`src/rtl/fadd_seq_ctrl_if.sv`:
```
// Request/response and slice-facing signal bundle for fadd_seq_ctrl.
// "slave" is the sequencer's view; "master" is the issue-logic/slice side.
interface fadd_seq_ctrl_if #(
    parameter int WIDTH = 16
);
    logic             req_valid;
    logic             req_ready;
    logic [WIDTH-1:0] req_a;
    logic [WIDTH-1:0] req_b;
    logic             req_sub;
    logic             rsp_valid;
    logic             rsp_ready;
    logic [WIDTH-1:0] rsp_sum;
    logic             rsp_cout;
    logic             rsp_ovf;
    logic [3:0]       fa_a;
    logic [3:0]       fa_b;
    logic             fa_cin;
    logic [3:0]       fa_sum;
    logic             fa_cout;

    modport slave (
        input  req_valid, req_a, req_b, req_sub, rsp_ready, fa_sum, fa_cout,
        output req_ready, rsp_valid, rsp_sum, rsp_cout, rsp_ovf, fa_a, fa_b, fa_cin
    );

    modport master (
        output req_valid, req_a, req_b, req_sub, rsp_ready, fa_sum, fa_cout,
        input  req_ready, rsp_valid, rsp_sum, rsp_cout, rsp_ovf, fa_a, fa_b, fa_cin
    );
endinterface

```
`src/rtl/fadd_seq_ctrl.sv`:
```
// WIDTH-bit add/subtract sequencer driving one shared 4-bit registered fadd slice, LS nibble first.
// Optional RUN-cycle counter on busy_cycles is built only when FADD_SEQ_PERF_EN is defined.
module fadd_seq_ctrl #(
    parameter int WIDTH   = 16,
    parameter int ADD_LAT = 3
) (
    input  logic                clk,
    input  logic                rst,
    fadd_seq_ctrl_if.slave      bus,
    output logic [31:0]         busy_cycles
);
    localparam int NSLICE = WIDTH / 4;
    localparam int SW     = (NSLICE > 1) ? $clog2(NSLICE) : 1;
    localparam int WW     = (ADD_LAT > 0) ? $clog2(ADD_LAT + 1) : 1;
    localparam logic [SW-1:0] SLICE_LAST = SW'(NSLICE - 1);
    localparam logic [WW-1:0] WAIT_MAX   = WW'(ADD_LAT);

    // FINISH is a single internal cycle that registers the response flags.
    typedef enum logic [1:0] {IDLE, RUN, FINISH, DONE} state_t;

    state_t           state_reg, state_next;
    logic [WIDTH-1:0] a_reg, a_next;
    logic [WIDTH-1:0] b_reg, b_next;
    logic             carry_reg, carry_next;
    logic [SW-1:0]    slice_reg, slice_next;
    logic [WW-1:0]    wait_reg, wait_next;
    logic [WIDTH-1:0] result_reg;
    logic [WIDTH-1:0] rsp_sum_reg, rsp_sum_next;
    logic             rsp_cout_reg, rsp_cout_next;
    logic             rsp_ovf_reg, rsp_ovf_next;
    logic             slice_done;

    logic [3:0]       a_nib [NSLICE];
    logic [3:0]       b_nib [NSLICE];

    assign slice_done = (state_reg == RUN) && (wait_reg == WAIT_MAX);

    genvar gi;
    generate
        for (gi = 0; gi < NSLICE; gi++) begin : g_nib
            assign a_nib[gi] = a_reg[gi*4 +: 4];
            assign b_nib[gi] = b_reg[gi*4 +: 4];

            always_ff @(posedge clk) begin
                if (rst) begin
                    result_reg[gi*4 +: 4] <= 4'd0;
                end else if (slice_done && (slice_reg == SW'(gi))) begin
                    result_reg[gi*4 +: 4] <= bus.fa_sum;
                end
            end
        end
    endgenerate

    always_ff @(posedge clk) begin
        if (rst) begin
            state_reg    <= IDLE;
            a_reg        <= '0;
            b_reg        <= '0;
            carry_reg    <= 1'b0;
            slice_reg    <= '0;
            wait_reg     <= '0;
            rsp_sum_reg  <= '0;
            rsp_cout_reg <= 1'b0;
            rsp_ovf_reg  <= 1'b0;
        end else begin
            state_reg    <= state_next;
            a_reg        <= a_next;
            b_reg        <= b_next;
            carry_reg    <= carry_next;
            slice_reg    <= slice_next;
            wait_reg     <= wait_next;
            rsp_sum_reg  <= rsp_sum_next;
            rsp_cout_reg <= rsp_cout_next;
            rsp_ovf_reg  <= rsp_ovf_next;
        end
    end

    always_comb begin
        state_next    = state_reg;
        a_next        = a_reg;
        b_next        = b_reg;
        carry_next    = carry_reg;
        slice_next    = slice_reg;
        wait_next     = wait_reg;
        rsp_sum_next  = rsp_sum_reg;
        rsp_cout_next = rsp_cout_reg;
        rsp_ovf_next  = rsp_ovf_reg;
        case (state_reg)
            IDLE: begin
                if (bus.req_valid) begin
                    a_next     = bus.req_a;
                    b_next     = bus.req_sub ? ~bus.req_b : bus.req_b;
                    carry_next = bus.req_sub;
                    slice_next = '0;
                    wait_next  = '0;
                    state_next = RUN;
                end
            end
            RUN: begin
                if (wait_reg == WAIT_MAX) begin
                    wait_next  = '0;
                    carry_next = bus.fa_cout;
                    if (slice_reg == SLICE_LAST) begin
                        state_next = FINISH;
                    end else begin
                        slice_next = slice_reg + SW'(1);
                    end
                end else begin
                    wait_next = wait_reg + WW'(1);
                end
            end
            FINISH: begin
                rsp_sum_next  = result_reg;
                rsp_cout_next = carry_reg;
                rsp_ovf_next  = (a_reg[WIDTH-1] == b_reg[WIDTH-1]) &&
                                (result_reg[WIDTH-1] != a_reg[WIDTH-1]);
                state_next    = DONE;
            end
            DONE: begin
                if (bus.rsp_ready) begin
                    state_next = IDLE;
                end
            end
            default: state_next = IDLE;
        endcase
    end

    assign bus.req_ready = (state_reg == IDLE) && !rst;
    assign bus.rsp_valid = (state_reg == DONE);
    assign bus.rsp_sum   = rsp_sum_reg;
    assign bus.rsp_cout  = rsp_cout_reg;
    assign bus.rsp_ovf   = rsp_ovf_reg;
    assign bus.fa_a      = (state_reg == RUN) ? a_nib[slice_reg] : 4'd0;
    assign bus.fa_b      = (state_reg == RUN) ? b_nib[slice_reg] : 4'd0;
    assign bus.fa_cin    = (state_reg == RUN) ? carry_reg : 1'b0;

`ifdef FADD_SEQ_PERF_EN
    logic [31:0] busy_reg;

    always_ff @(posedge clk) begin
        if (rst) begin
            busy_reg <= 32'd0;
        end else if ((state_reg == RUN) && (busy_reg != 32'hFFFF_FFFF)) begin
            busy_reg <= busy_reg + 32'd1;
        end
    end

    assign busy_cycles = busy_reg;
`else
    assign busy_cycles = 32'd0;
`endif
endmodule

```
`src/flat_wrapper.sv`:
```
// flat-port wrapper written by rule: the top's interface ports become plain ports
module fadd_seq_ctrl_flat 
#(
    parameter int WIDTH   = 16,
    parameter int ADD_LAT = 3
)
  (clk, rst, busy_cycles, bus_req_valid, bus_req_a, bus_req_b, bus_req_sub, bus_rsp_ready, bus_fa_sum, bus_fa_cout, bus_req_ready, bus_rsp_valid, bus_rsp_sum, bus_rsp_cout, bus_rsp_ovf, bus_fa_a, bus_fa_b, bus_fa_cin);
  fadd_seq_ctrl_if #(.WIDTH(WIDTH)) bus_i ();
  input  logic clk;
  input  logic rst;
  output logic [31:0] busy_cycles;
  input wire logic [$bits(bus_i.req_valid)-1:0] bus_req_valid;
  input wire logic [$bits(bus_i.req_a)-1:0] bus_req_a;
  input wire logic [$bits(bus_i.req_b)-1:0] bus_req_b;
  input wire logic [$bits(bus_i.req_sub)-1:0] bus_req_sub;
  input wire logic [$bits(bus_i.rsp_ready)-1:0] bus_rsp_ready;
  input wire logic [$bits(bus_i.fa_sum)-1:0] bus_fa_sum;
  input wire logic [$bits(bus_i.fa_cout)-1:0] bus_fa_cout;
  output wire logic [$bits(bus_i.req_ready)-1:0] bus_req_ready;
  output wire logic [$bits(bus_i.rsp_valid)-1:0] bus_rsp_valid;
  output wire logic [$bits(bus_i.rsp_sum)-1:0] bus_rsp_sum;
  output wire logic [$bits(bus_i.rsp_cout)-1:0] bus_rsp_cout;
  output wire logic [$bits(bus_i.rsp_ovf)-1:0] bus_rsp_ovf;
  output wire logic [$bits(bus_i.fa_a)-1:0] bus_fa_a;
  output wire logic [$bits(bus_i.fa_b)-1:0] bus_fa_b;
  output wire logic [$bits(bus_i.fa_cin)-1:0] bus_fa_cin;
  assign bus_i.req_valid = bus_req_valid;
  assign bus_i.req_a = bus_req_a;
  assign bus_i.req_b = bus_req_b;
  assign bus_i.req_sub = bus_req_sub;
  assign bus_i.rsp_ready = bus_rsp_ready;
  assign bus_i.fa_sum = bus_fa_sum;
  assign bus_i.fa_cout = bus_fa_cout;
  assign bus_req_ready = bus_i.req_ready;
  assign bus_rsp_valid = bus_i.rsp_valid;
  assign bus_rsp_sum = bus_i.rsp_sum;
  assign bus_rsp_cout = bus_i.rsp_cout;
  assign bus_rsp_ovf = bus_i.rsp_ovf;
  assign bus_fa_a = bus_i.fa_a;
  assign bus_fa_b = bus_i.fa_b;
  assign bus_fa_cin = bus_i.fa_cin;
  fadd_seq_ctrl #(.WIDTH(WIDTH), .ADD_LAT(ADD_LAT)) u_core (.clk(clk), .rst(rst), .bus(bus_i), .busy_cycles(busy_cycles));
endmodule
```
`config.mk`:
```
export PLATFORM = asap7
export DESIGN_NAME = fadd_seq_ctrl_flat
export DESIGN_NICKNAME = d
export VERILOG_FILES = /design/src/rtl/fadd_seq_ctrl_if.sv /design/src/rtl/fadd_seq_ctrl.sv /design/src/flat_wrapper.sv
export SDC_FILE = /design/constraint.sdc
export NUM_CORES = 1
export LEC_CHECK = 0
export ABC_AREA = 0
export BUFFER_PORTS_ARGS = -buffer_cell BUFx3_ASAP7_75t_R
export CORE_ASPECT_RATIO = 1.2
export CORE_MARGIN = 2
export CORE_UTILIZATION = 40
export CORNER = TC
export DETAILED_ROUTE_END_ITERATION = 16
export RECOVER_POWER = 25
export SLEW_MARGIN = 20
export SYNTH_ARGS = -nofsm -noshare
export SYNTH_HDL_FRONTEND = slang
export SYNTH_SLANG_ARGS = --single-unit
```
`constraint.sdc`:
```
# times in ps, capacitances in fF
create_clock -name clk -period 320 [get_ports clk]
set_clock_uncertainty 10 [all_clocks]
set_input_delay 32 -clock clk [delete_from_list [all_inputs] [get_ports clk]]
set_output_delay 32 -clock clk [all_outputs]
set_load 1 [all_outputs]
```
# == Yosys cells after proc, flatten, opt, wreduce, memory -nomap -nowiden ==
# Cells that the tools add are included.
# word_totals
reg_bits,73
out_inout_bits,61
inputBits,42
wordCells,72
# classes
n_addsub,2
n_eq_ne,14
n_reduce_logical,16
muxes,24
bitwise,2
magnitude_cmp,1
# op_table
op,n
4-bit two-way mux,6
4-bit binary-select mux with 2-bit select,2
16-bit two-way mux,1
2-bit two-way mux,8
16-bit inverter,1
"2-bit == test, second input constant",5
"2-bit inequality test, second input constant",5
2-bit one-hot mux with 2 select lines,2
2-bit one-hot mux with 4 select lines,1
4-bit AND reduction,2
1-bit logical AND,7
"2-bit by 1-bit adder with 2-bit output, second input constant",2
"2-bit by 1-bit == test with 1-bit output, second input constant",2
2-bit logical NOT,2
2-bit AND reduction,2
"3-bit greater-or-equal comparator, second input constant",1
1-bit two-way mux,3
2-bit inverter with 3-bit output,1
3-bit AND reduction,1
1-bit one-hot mux with 2 select lines,1
2-bit nonzero test,1
1-bit == test,1
1-bit logical NOT,1
1-bit inequality test,1

# == Logic depth before layout (Yosys ltp) ==
# Gate-level depths: netlist of the first run.
# depth
depth_word,5
ltp_mapped,6
ltp_nobuf,4

# == Worst setup path before layout of the first run ==
# No wires, ideal clock.
# synth_path
path_type,reg2reg
startpoint,register u_core.wait_reg[0]
endpoint,register u_core.result_reg[15]
stages_incl_launch_ff,6
period_less_slack_ps,236.9
setup_time_ps,20.1
n_path_buf,1
setup_slack_ps,83.1
required_time_ps,289.9
arrival_ps,206.8
cell_sequence,DFFHQNx1 OR2x6 OR5x1 BUFx6f NAND2x1 OA211x2
# synth_via
elab_chain_len,3
# synth_lines
element,line,rtl
start: declaration,fadd_seq_ctrl.sv:26,"logic [WW-1:0] wait_reg, wait_next;"
start signal: assignment,fadd_seq_ctrl.sv:71,wait_reg <= wait_next;
2-bit == test,fadd_seq_ctrl.sv:36,assign slice_done = (state_reg == RUN) && (wait_reg == WAIT_MAX);
1-bit logical AND,fadd_seq_ctrl.sv:36,
1-bit logical AND,fadd_seq_ctrl.sv:47,end else if (slice_done && (slice_reg == SW'(gi))) begin
end signal: indexed assignment,fadd_seq_ctrl.sv:48,result_reg[gi*4 +: 4] <= bus.fa_sum;
end: declaration,fadd_seq_ctrl.sv:27,logic [WIDTH-1:0] result_reg;
# Every way passes these cells.
# A chain may end at the register's enable or synchronous reset.

# == Final worst setup path of the first run ==
# layout_path
startpoint,register u_core.state_reg[0]
endpoint,output port bus_fa_b[1]
# layout_via
elab_chain_len,2
# layout_lines
element,line,rtl
start: declaration,fadd_seq_ctrl.sv:21,"state_t state_reg, state_next;"
start signal: assignment,fadd_seq_ctrl.sv:66,state_reg <= state_next;
2-bit by 1-bit == test with 1-bit output,fadd_seq_ctrl.sv:134,assign bus.fa_b = (state_reg == RUN) ? b_nib[slice_reg] : 4'd0;
4-bit two-way mux,fadd_seq_ctrl.sv:134,
end: declaration,flat_wrapper.sv:25,output wire logic [$bits(bus_i.fa_b)-1:0] bus_fa_b;
# Every way passes these cells.

==> run metrics, run 1 <==
outcome=completed; flop and latch count out of synthesis=73; Critical Path RT=~280 ps; Hold Vio Cnt, Final=0; most frequent cells in the layout=OA211x2 (84), NAND2x1 (82), DFFHQNx1 (72); post-route ant nets=0; Hold Crit Class=input port to flop; largest buffer count on any clock path=2; count of warnings emitted by yosys=1; final sum of negative setup slack=0 ps; max-capacitance violation count=0; Final Slew Violations=0; TritonCTS clock tree=built; Final HPWL DP=between 700 and 800 um; number of diodes added for antenna fixing=0; root buffer selected by CTS=BUFx4; Syn Inst Count=about 400; startpoint types=flop; XOR/XNOR Fraction of Synth Area=0.0491; std cell rows=45; Worst Setup End Kind=output port; final weighted congestion in routability-driven placement=between 0.5 and 0.6; die area=approximately 240 um^2; P&R area growth vs syn=18.8%; timing-limited maximum frequency=~3300 MHz; minimum setup slack after placement=~54 ps; fraction of the mapped netlist area in compound gates=0.230; Power Density=9370 nW/um^2; wire length of the first global-routing pass=between 1.5 and 2 mm; die outline width=about 14 um; maximum number of pins on one net before global-route repair=66; Vias/cell=around 6.0; leading cell type in the layout, fill and taps excluded=OA211x2; vias in the first global route=about 3200; Iteration-0 DRC Markers=between 90 and 100; combined global-route utilization of all metal layers=0.0527; number of setup violations in the final report=0; die height=16.5 um; Setup CP Type=flop to output port; number of distinct library cells after synthesis=25; clk sink count=73; Initial Utilization=0.415; routed length on M3=around 460 um; CORE AREA=126 um^2; ratio of final minimum period to clock period=0.956; routed length on M4=92 um; total gr overflow=0; quantity of I/O buffers inserted on ports=70; layout net count=between 500 and 600; vias post-DR=3497; final period demand of the worst path=306 ps; simple-gate area share of the yosys netlist=0.180; fill cell total of the finished layout=approximately 680; Pleak=~57 nW; later-pin clock latency in the skew report=approximately 63 ps; PnR Total Power=0.582 mW; Max transition margin=0.211; number of buffers created by CTS=9; total number of H-tree levels=3; post-synthesis average cell area=roughly 0.13 um^2; crit path DAT=264 ps; detailed-route wire length per cell=1.78 um; dominant combinational cell family by area after synthesis=compound AO/OA/AOI/OAI gates; Crit Path Max Fanout=13; worst reg-to-reg setup slack=53 ps; Final WS setup=around 14 ps; fraction of final layout cells sized beyond drive strength 1=0.495; clock-pin slew on the worst setup and hold paths=between 20 and 25 ps; WL final=around 1.0 mm; number of search-and-repair iterations in the first detailed-routing pass=4; maximum resistive drop on vdd=3.41 mV; sequential fraction of the synthesis area=0.407; Worst-Margin Slew=around 250 ps; post-synthesis cell area=52.3 um^2; adder-cell share of the synthesized area=0; number of remaining DRC errors=0; setup repair after global routing missed its margin=false; count of pins on the block boundary=approximately 100; wire length on M2=between 400 and 500 um
-- path summary, 6_finish.rpt --
kind	start	endpoint	cells after the start
worst max-delay path	u_core.state_reg[0]	bus_fa_b[1]	4
worst min register to register	u_core.bus.rsp_sum[10]	u_core.bus.rsp_sum[10]	2
worst min-delay path	bus_req_a[11]	u_core.a_reg[11]	3
worst max register to register	u_core.state_reg[0]	u_core.b_reg[15]	3
-- metrics by stage --
stage	util	area, um^2	hold slack, ps	std cells
floorplan	-	53.7	16.7	436
global placement	0.461	58.1	35.9	539
detailed placement	0.461	58.1	36.0	539
CTS	0.492	62.0	2.48	580
global route	0.493	62.1	0.299	587
finish	0.493	62.1	4.82	587
-- power breakdown --
part	total, mW	switching (mW)	internal (mW)
registers	0.292	0.00985	0.282
logic	0.0820	0.0336	0.0483
clock network	0.208	0.0963	0.112
total	0.582	0.140	0.443
-- layer usage --
layer,share of wire,up-vias,GRT usage
M1,-,1467,-
M2,0.39,1798,0.108
M3,0.44,160,0.0989
M4,0.088,72,0.0276
M5,0.073,0,0.0237
M6,0,0,0
M7,0,-,0
-- cell type report --
cell class | count | area, um^2 | share of cell area
clock buffers | 14 | 1.87 | 0.0300
clock inverters | 2 | 0.175 | 0.00282
inverters | 43 | 1.91 | 0.0307
multi-input cells | 225 | 24.1 | 0.387
flip-flops and latches | 73 | 21.3 | 0.343
well taps | 90 | 2.62 | 0.0422
tie cells | 32 | 1.40 | 0.0225
repair buffers | 108 | 8.81 | 0.142
-- critical path, cell delays in order (launching register included) --
cell,delay [ps]
DFFHQNx2,89
INVx2,34
AND2x4,33
OA21x2,25
BUFx3,17
-- what timing repair did --
item	in CTS	in global routing
endpoints found under the hold margin	34	7
setup buffers	0	0
setup endpoints to repair	8	0
hold buffers	25	7
gates resized for setup	2	0
-- synth_stat cells --
master	count	area [um^2]
NOR2x1	2	0.175
AO21x1	4	0.350
INVx1	42	1.84
BUFx6f	4	0.583
OA31x2	1	0.219
DFFHQNx1	73	21.3
AOI21x1	1	0.117
XOR2x2	16	2.57
INVx2	1	0.0583
OAI21x1	2	0.233
OR2x6	1	0.175
BUFx2	53	3.86
AND2x2	4	0.350
AND3x1	7	0.612
OA211x2	84	9.80
AND2x4	1	0.146
AO32x1	1	0.117
NAND3x1	1	0.160
BUFx3	4	0.350
NAND2x1	82	7.17
TIELOx1	1	0.0437
OR5x1	4	0.467
BUFx4f	2	0.233
OA21x2	12	1.22
OR3x1	2	0.175
-- cell families (layout without fill, tap and decap cells) --
group                     after synthesis  after routing
buffers and inverters                 106            167
AOI/OAI and AO/OA                     105            105
and+or+nand+nor                       104            104
DFF                                    73             73
xor gates and xnor gates               16             16
other                                   1             32
Power figures use the tool's default switching activity.
==> run 2, diff against run 1 <==
--- a/config.mk
+++ b/config.mk
@@ -12,6 +12,7 @@
 export CORE_UTILIZATION = 40
 export CORNER = TC
 export DETAILED_ROUTE_END_ITERATION = 16
+export PLACE_DENSITY = 0.74
 export RECOVER_POWER = 25
 export SLEW_MARGIN = 20
 export SYNTH_ARGS = -nofsm -noshare
==> run metrics, run 2 (synthesis results as in run 1) <==
outcome=completed; Power Density=8920 nW/um^2 (-4.9%); maximum resistive drop on vdd=2.98 mV (-12%); die outline width=14.4 um (unchanged); number of diodes added for antenna fixing=0 (unchanged); worst flop-to-flop path startpoint=u_core.state_reg[1]; final non-filler cell total=581 (-1.0%); quantity of I/O buffers inserted on ports=70 (unchanged); Setup CP Type=flop to output port; number of setup violations in the final report=0 (unchanged); Hold Vio Cnt, Final=0 (unchanged); Hold Crit Class=input port to flop; number of remaining DRC errors=0 (unchanged); final period demand of the worst path=307 ps (+0.772 ps); terminating pin of the worst hold path=u_core.a_reg[13]; number of search-and-repair iterations in the first detailed-routing pass=4 (unchanged); std cell rows=45 (unchanged); Max transition margin=0.584 (+0.373); TritonCTS clock tree=built; ratio of final minimum period to clock period=0.959 (+0.00241); leading cell type in the layout, fill and taps excluded=OA211x2; die height=16.5 um (unchanged); vias post-DR=3582 (+2.4%); PnR Total Power=0.547 mW (-6.2%); Worst-Margin Slew=133 ps (-119 ps); buffers inserted during post-CTS setup optimization=0 (unchanged); Critical Path RT=278 ps (about the same); WL final=1.06 mm (+1.4%); final sum of negative setup slack=0 ps (unchanged); most frequent cells in the layout=OA211x2 (84), NAND2x1 (82), DFFHQNx1 (72); area post-placement=58.1 um^2 (unchanged); count of pins on the block boundary=103 (unchanged); crit path DAT=265 ps (about the same); worst reg-to-reg setup slack=35 ps (-17 ps); number of buffers created by CTS=9 (unchanged); combined global-route utilization of all metal layers=0.0543 (+0.00167); root buffer selected by CTS=BUFx4; largest buffer count on any clock path=2 (unchanged); fill cell total of the finished layout=668 (-1.6%); die area=239 um^2 (unchanged); Iteration-0 DRC Markers=129 (+34%); layout net count=529 (-0.94%); post-route ant nets=0 (unchanged); Crit Path Max Fanout=13 (unchanged); clock-pin slew on the worst setup and hold paths=24 ps (about the same); fraction of final layout cells sized beyond drive strength 1=0.489 (-0.00617); later-pin clock latency in the skew report=63 ps (about the same); P&R area growth vs syn=17.2%; Final HPWL DP=792 um (+3.4%); Reg2Reg Capture Point=u_core.bus.rsp_sum[6]; timing-limited maximum frequency=3260 MHz (-0.25%); area of all placed cells without fillers=61.3 um^2 (-1.3%); setup repair after global routing missed its margin=false; final weighted congestion in routability-driven placement=0.523 (-1.1%); Worst Setup End Kind=output port; max-capacitance violation count=0 (unchanged); Initial Utilization=0.415 (unchanged); total gr overflow=0 (unchanged); total number of H-tree levels=3 (unchanged); number of instances in the placed design=541 (+0.37%); Worst Reg-to-Reg Cells=4 (+1); wire length of the first global-routing pass=1.69 mm (+3.5%); Final Slew Violations=0 (unchanged); vias in the first global route=3284 (+3.8%); detailed-route wire length per cell=1.82 um (+2.5%); Pleak=56.0 nW (-2.1%); startpoint types=flop; number of instances on the worst hold path=3 (unchanged); clk sink count=73 (unchanged); end-of-flow core utilization=0.487 (-0.00660); worst min-delay path startpoint=bus_req_a[13]; maximum number of pins on one net before global-route repair=36 (-45%); Vias/cell=6.17 (+3.5%); CORE AREA=126 um^2 (unchanged)
[run 2: layer usage]
metal / vias up / wire (um) / track usage
M6: 0 / 0 / 0
M4: 56 / 107 / 0.0306
M3: 209 / 477 / 0.101
M1: 1456 / - / -
M5: 0 / 64 / 0.0206
M2: 1861 / 408 / 0.115
M7: - / 0 / 0
[run 2: how the worst max path moves through the flow]
stage / startpoint / endpoint / slack, ps / cells after the start
floorplan: u_core.wait_reg[0] / u_core.result_reg[15] / 83 / 5
global placement: u_core.state_reg[0] / u_core.b_reg[9] / 57 / 3
detailed placement: u_core.state_reg[1] / u_core.bus.rsp_sum[13] / 53 / 4
CTS: u_core.state_reg[0] / bus_fa_b[0] / 2 / 4
global route: u_core.slice_reg[0] / bus_fa_b[1] / 4 / 5
finish: u_core.state_reg[0] / bus_fa_b[0] / 13 / 4
[run 2: critical path: stages, from the launching register on]
cell      delay [ps]
DFFHQNx2          90
INVx2             34
AND2x4            33
OA21x2            25
BUFx3             17
[run 2: final cells by class]
| class | count | area [um^2] | area share |
|---|---|---|---|
| tie cells | 32 | 1.40 | 0.0228 |
| clock buffers | 14 | 1.50 | 0.0245 |
| flip-flops and latches | 73 | 21.3 | 0.347 |
| clock inverters | 1 | 0.102 | 0.00166 |
| repair buffers | 103 | 8.41 | 0.137 |
| well taps | 90 | 2.62 | 0.0428 |
| inverters | 43 | 1.91 | 0.0312 |
| multi-input cells | 225 | 24.1 | 0.392 |
[run 2: where the power goes]
group / switching [mW] / total [mW] / internal, mW
Sequential: 0.00989 / 0.292 / 0.282
Clock: 0.0900 / 0.173 / 0.0829
Combinational: 0.0339 / 0.0814 / 0.0474
[run 2: what timing repair did]
item,CTS,global route
hold buffers,23,2
hold endpoints to repair,33,1
setup endpoints to repair,8,8
cloned,0,0
pin swaps,0,0
resized for setup,1,2
[run 2: metrics by stage]
step,worst slack (ps),hold slack (ps)
final,13.2,4.97
after global routing,3.72,0.529
after CTS,2.15,1.34
after detailed placement,52.6,35.9
after global placement,57.5,36.5
after floorplan,83.1,16.7
==> run 3, diff against run 2 <==
==> constraint.sdc (replaced) <==
# times in ps, capacitances in fF
create_clock -name clk -period 320 [get_ports clk]
set_clock_uncertainty 10 [all_clocks]
set_input_delay 64 -clock clk [delete_from_list [all_inputs] [get_ports clk]]
set_output_delay 64 -clock clk [all_outputs]
set_load 1 [all_outputs]
==> run metrics, run 3 (synthesis results as in run 1) <==
outcome=finished, violations left; violations in the final reports=setup timing; part of the total power dissipated in sequential elements=0.487 (-0.048); clk sink count=73 (unchanged); count of pins on the block boundary=103 (unchanged); number of instances in the placed design=543 (+0.37%); number of buffers created by CTS=9 (unchanged); fraction of final layout cells sized beyond drive strength 1=0.466 (-0.0228); routed length on M4=122 um (+14%); layout net count=508 (-4.0%); root buffer selected by CTS=BUFx4; number of diodes added for antenna fixing=0 (unchanged); Final WS setup=-7.88 ps (-21.1 ps); Worst Setup SP=u_core.slice_reg[0]; vias post-DR=3449 (-3.7%); most frequent cells in the layout=OA211x2 (84), NAND2x1 (82), DFFHQNx1 (72); Critical Path RT=246 ps (-32 ps); Worst Reg-to-Reg Cells=4 (unchanged); detailed-route wire length per cell=1.85 um (+1.5%); Final HPWL DP=795 um (+0.38%); switching fraction of total power=0.230 (-0.0148); area of the multi-input gates=24.1 um^2 (unchanged); vias in the first global route=3205 (-2.4%); ratio of final minimum period to clock period=1.02 (+0.0658); P&R area growth vs syn=16.0%; relative contribution of the clock network to total power=0.383 (+0.067); leading cell type in the layout, fill and taps excluded=OA211x2; die height=16.5 um (unchanged); fill cell total of the finished layout=702 (+5.1%); TritonCTS clock tree=built; crit path DAT=254 ps (-11 ps); die outline width=14.4 um (unchanged); setup repair after global routing missed its margin=true; number of search-and-repair iterations in the first detailed-routing pass=3 (-1); Hold Vio Cnt, Final=0 (unchanged); max-capacitance violation count=0 (unchanged); Vias/cell=6.16 (-0.10%); number of remaining DRC errors=0 (unchanged); worst reg-to-reg setup slack=36 ps (about the same); quantity of I/O buffers inserted on ports=70 (unchanged); WL final=1.03 mm (-2.2%); Iteration-0 DRC Markers=110 (-15%); std cell rows=45 (unchanged); combined global-route utilization of all metal layers=0.0518 (-0.00252); Psw=0.138 mW (+2.8%); wire length on M2=379 um (-7.1%); maximum number of pins on one net before global-route repair=45 (+25%); Setup CP Type=flop to output port; Hold Crit Class=input port to flop; clock-pin slew on the worst setup and hold paths=24 ps (about the same); wire length of the first global-routing pass=1.59 mm (-5.7%); die area=239 um^2 (unchanged); final non-filler cell total=560 (-3.6%); Internal Pwr Total=0.461 mW (+12%); later-pin clock latency in the skew report=62 ps (about the same); CORE AREA=126 um^2 (unchanged); minimum setup slack after placement=38.2 ps (-14.4 ps); final weighted congestion in routability-driven placement=0.531 (+1.4%); number of setup violations in the final report=8 (+8); Power Density=9860 nW/um^2 (+11%); worst hold slack after final layout=12.8 ps (+7.82 ps); post-route ant nets=0 (unchanged); critical path capture point=bus_fa_b[1]; maximum resistive drop on vdd=3.77 mV (+26%); Crit Path Max Fanout=12 (-1); total gr overflow=0 (unchanged); Final Slew Violations=0 (unchanged); final period demand of the worst path=328 ps (+21.1 ps); startpoint types=flop; combinational share of power=0.130 (-0.019); routed length on M3=469 um (-1.7%); worst flop-to-flop path startpoint=u_core.state_reg[1]; timing-limited maximum frequency=3050 MHz (-6.4%); register area=21.3 um^2 (unchanged); Worst-Margin Slew=129 ps (-4.03 ps); Initial Utilization=0.415 (unchanged); Pleak=56.5 nW (+0.82%); total number of H-tree levels=3 (unchanged); largest buffer count on any clock path=2 (unchanged); Reg2Reg Capture Point=u_core.bus.rsp_sum[6]; Worst Setup End Kind=output port; Max transition margin=0.597 (+0.0126)
-- run 3: changes by cell type in the layout (fill, tap and decap cells not counted), sizes merged --
cell,change
BUF,-22
INV,+1
-- run 3: final cells by class --
class                      instances  share of cell area
inverter                          43              0.0315
timing repair buffer              82               0.117
tap                               90              0.0433
multi-input combinational        225               0.397
sequential                        73               0.351
tie                               32              0.0231
clock buffer                      13              0.0348
clock inverter                     2             0.00240
-- run 3: power by group through the flow --
stage | sequential, mW | combinational [mW] | clock, mW
6_report | 0.291 | 0.0778 | 0.229
5_1_grt | 0.292 | 0.0825 | 0.239
4_1_cts | 0.292 | 0.0778 | 0.231
3_5_place_dp | 0.303 | 0.0773 | 0
3_3_place_gp | 0.303 | 0.0766 | 0
2_1_floorplan | 0.302 | 0.0649 | 0
-- run 3: layer usage --
metal / share of wire / vias to the layer above / global-route usage
M1: - / 1414 / -
M2: 0.37 / 1780 / 0.0995
M3: 0.45 / 190 / 0.100
M4: 0.12 / 65 / 0.0370
M5: 0.061 / 0 / 0.0174
M6: 0 / 0 / 0
M7: 0 / - / 0
-- run 3: worst min-delay path by stage --
stage | cells past startpoint | slack (ps) | endpoint | from
2_1_floorplan | 1 | 49 | u_core.state_reg[1] | rst
3_3_place_gp | 2 | 66 | u_core.bus.rsp_sum[0] | u_core.bus.rsp_sum[0]
3_5_place_dp | 2 | 66 | u_core.bus.rsp_cout | u_core.bus.rsp_cout
4_1_cts | 3 | 12 | u_core.state_reg[1] | rst
5_1_grt | 3 | 11 | u_core.state_reg[1] | rst
6_report | 3 | 13 | u_core.state_reg[1] | rst
-- run 3: what timing repair did --
action	CTS	global route
gates cloned	0	1
hold buffers	1	0
endpoints found under the hold margin	1	0
resized for setup	5	3
setup endpoints to repair	8	8
setup buffers	0	0
pin swaps	1	0
-- run 3: worst max-delay path, cell delays in order, from the launching register on --
cell and delay [ps]:
DFFHQNx1 68, BUFx6f 32, NAND2x1 11, OA211x2 35, OA21x2 24, BUFx3 18
-- run 3: through the flow --
| stage | total power [mW] | utilization | TNS [ps] | cell area [um^2] |
|---|---|---|---|---|
| floorplan | 0.367 | - | 0 | 53.7 |
| global route | 0.614 | 0.482 | -122 | 60.7 |
| CTS | 0.601 | 0.483 | -42.8 | 60.8 |
| global placement | 0.379 | 0.464 | 0 | 58.4 |
| detailed placement | 0.380 | 0.464 | 0 | 58.4 |
| finish | 0.598 | 0.482 | -48.8 | 60.7 |
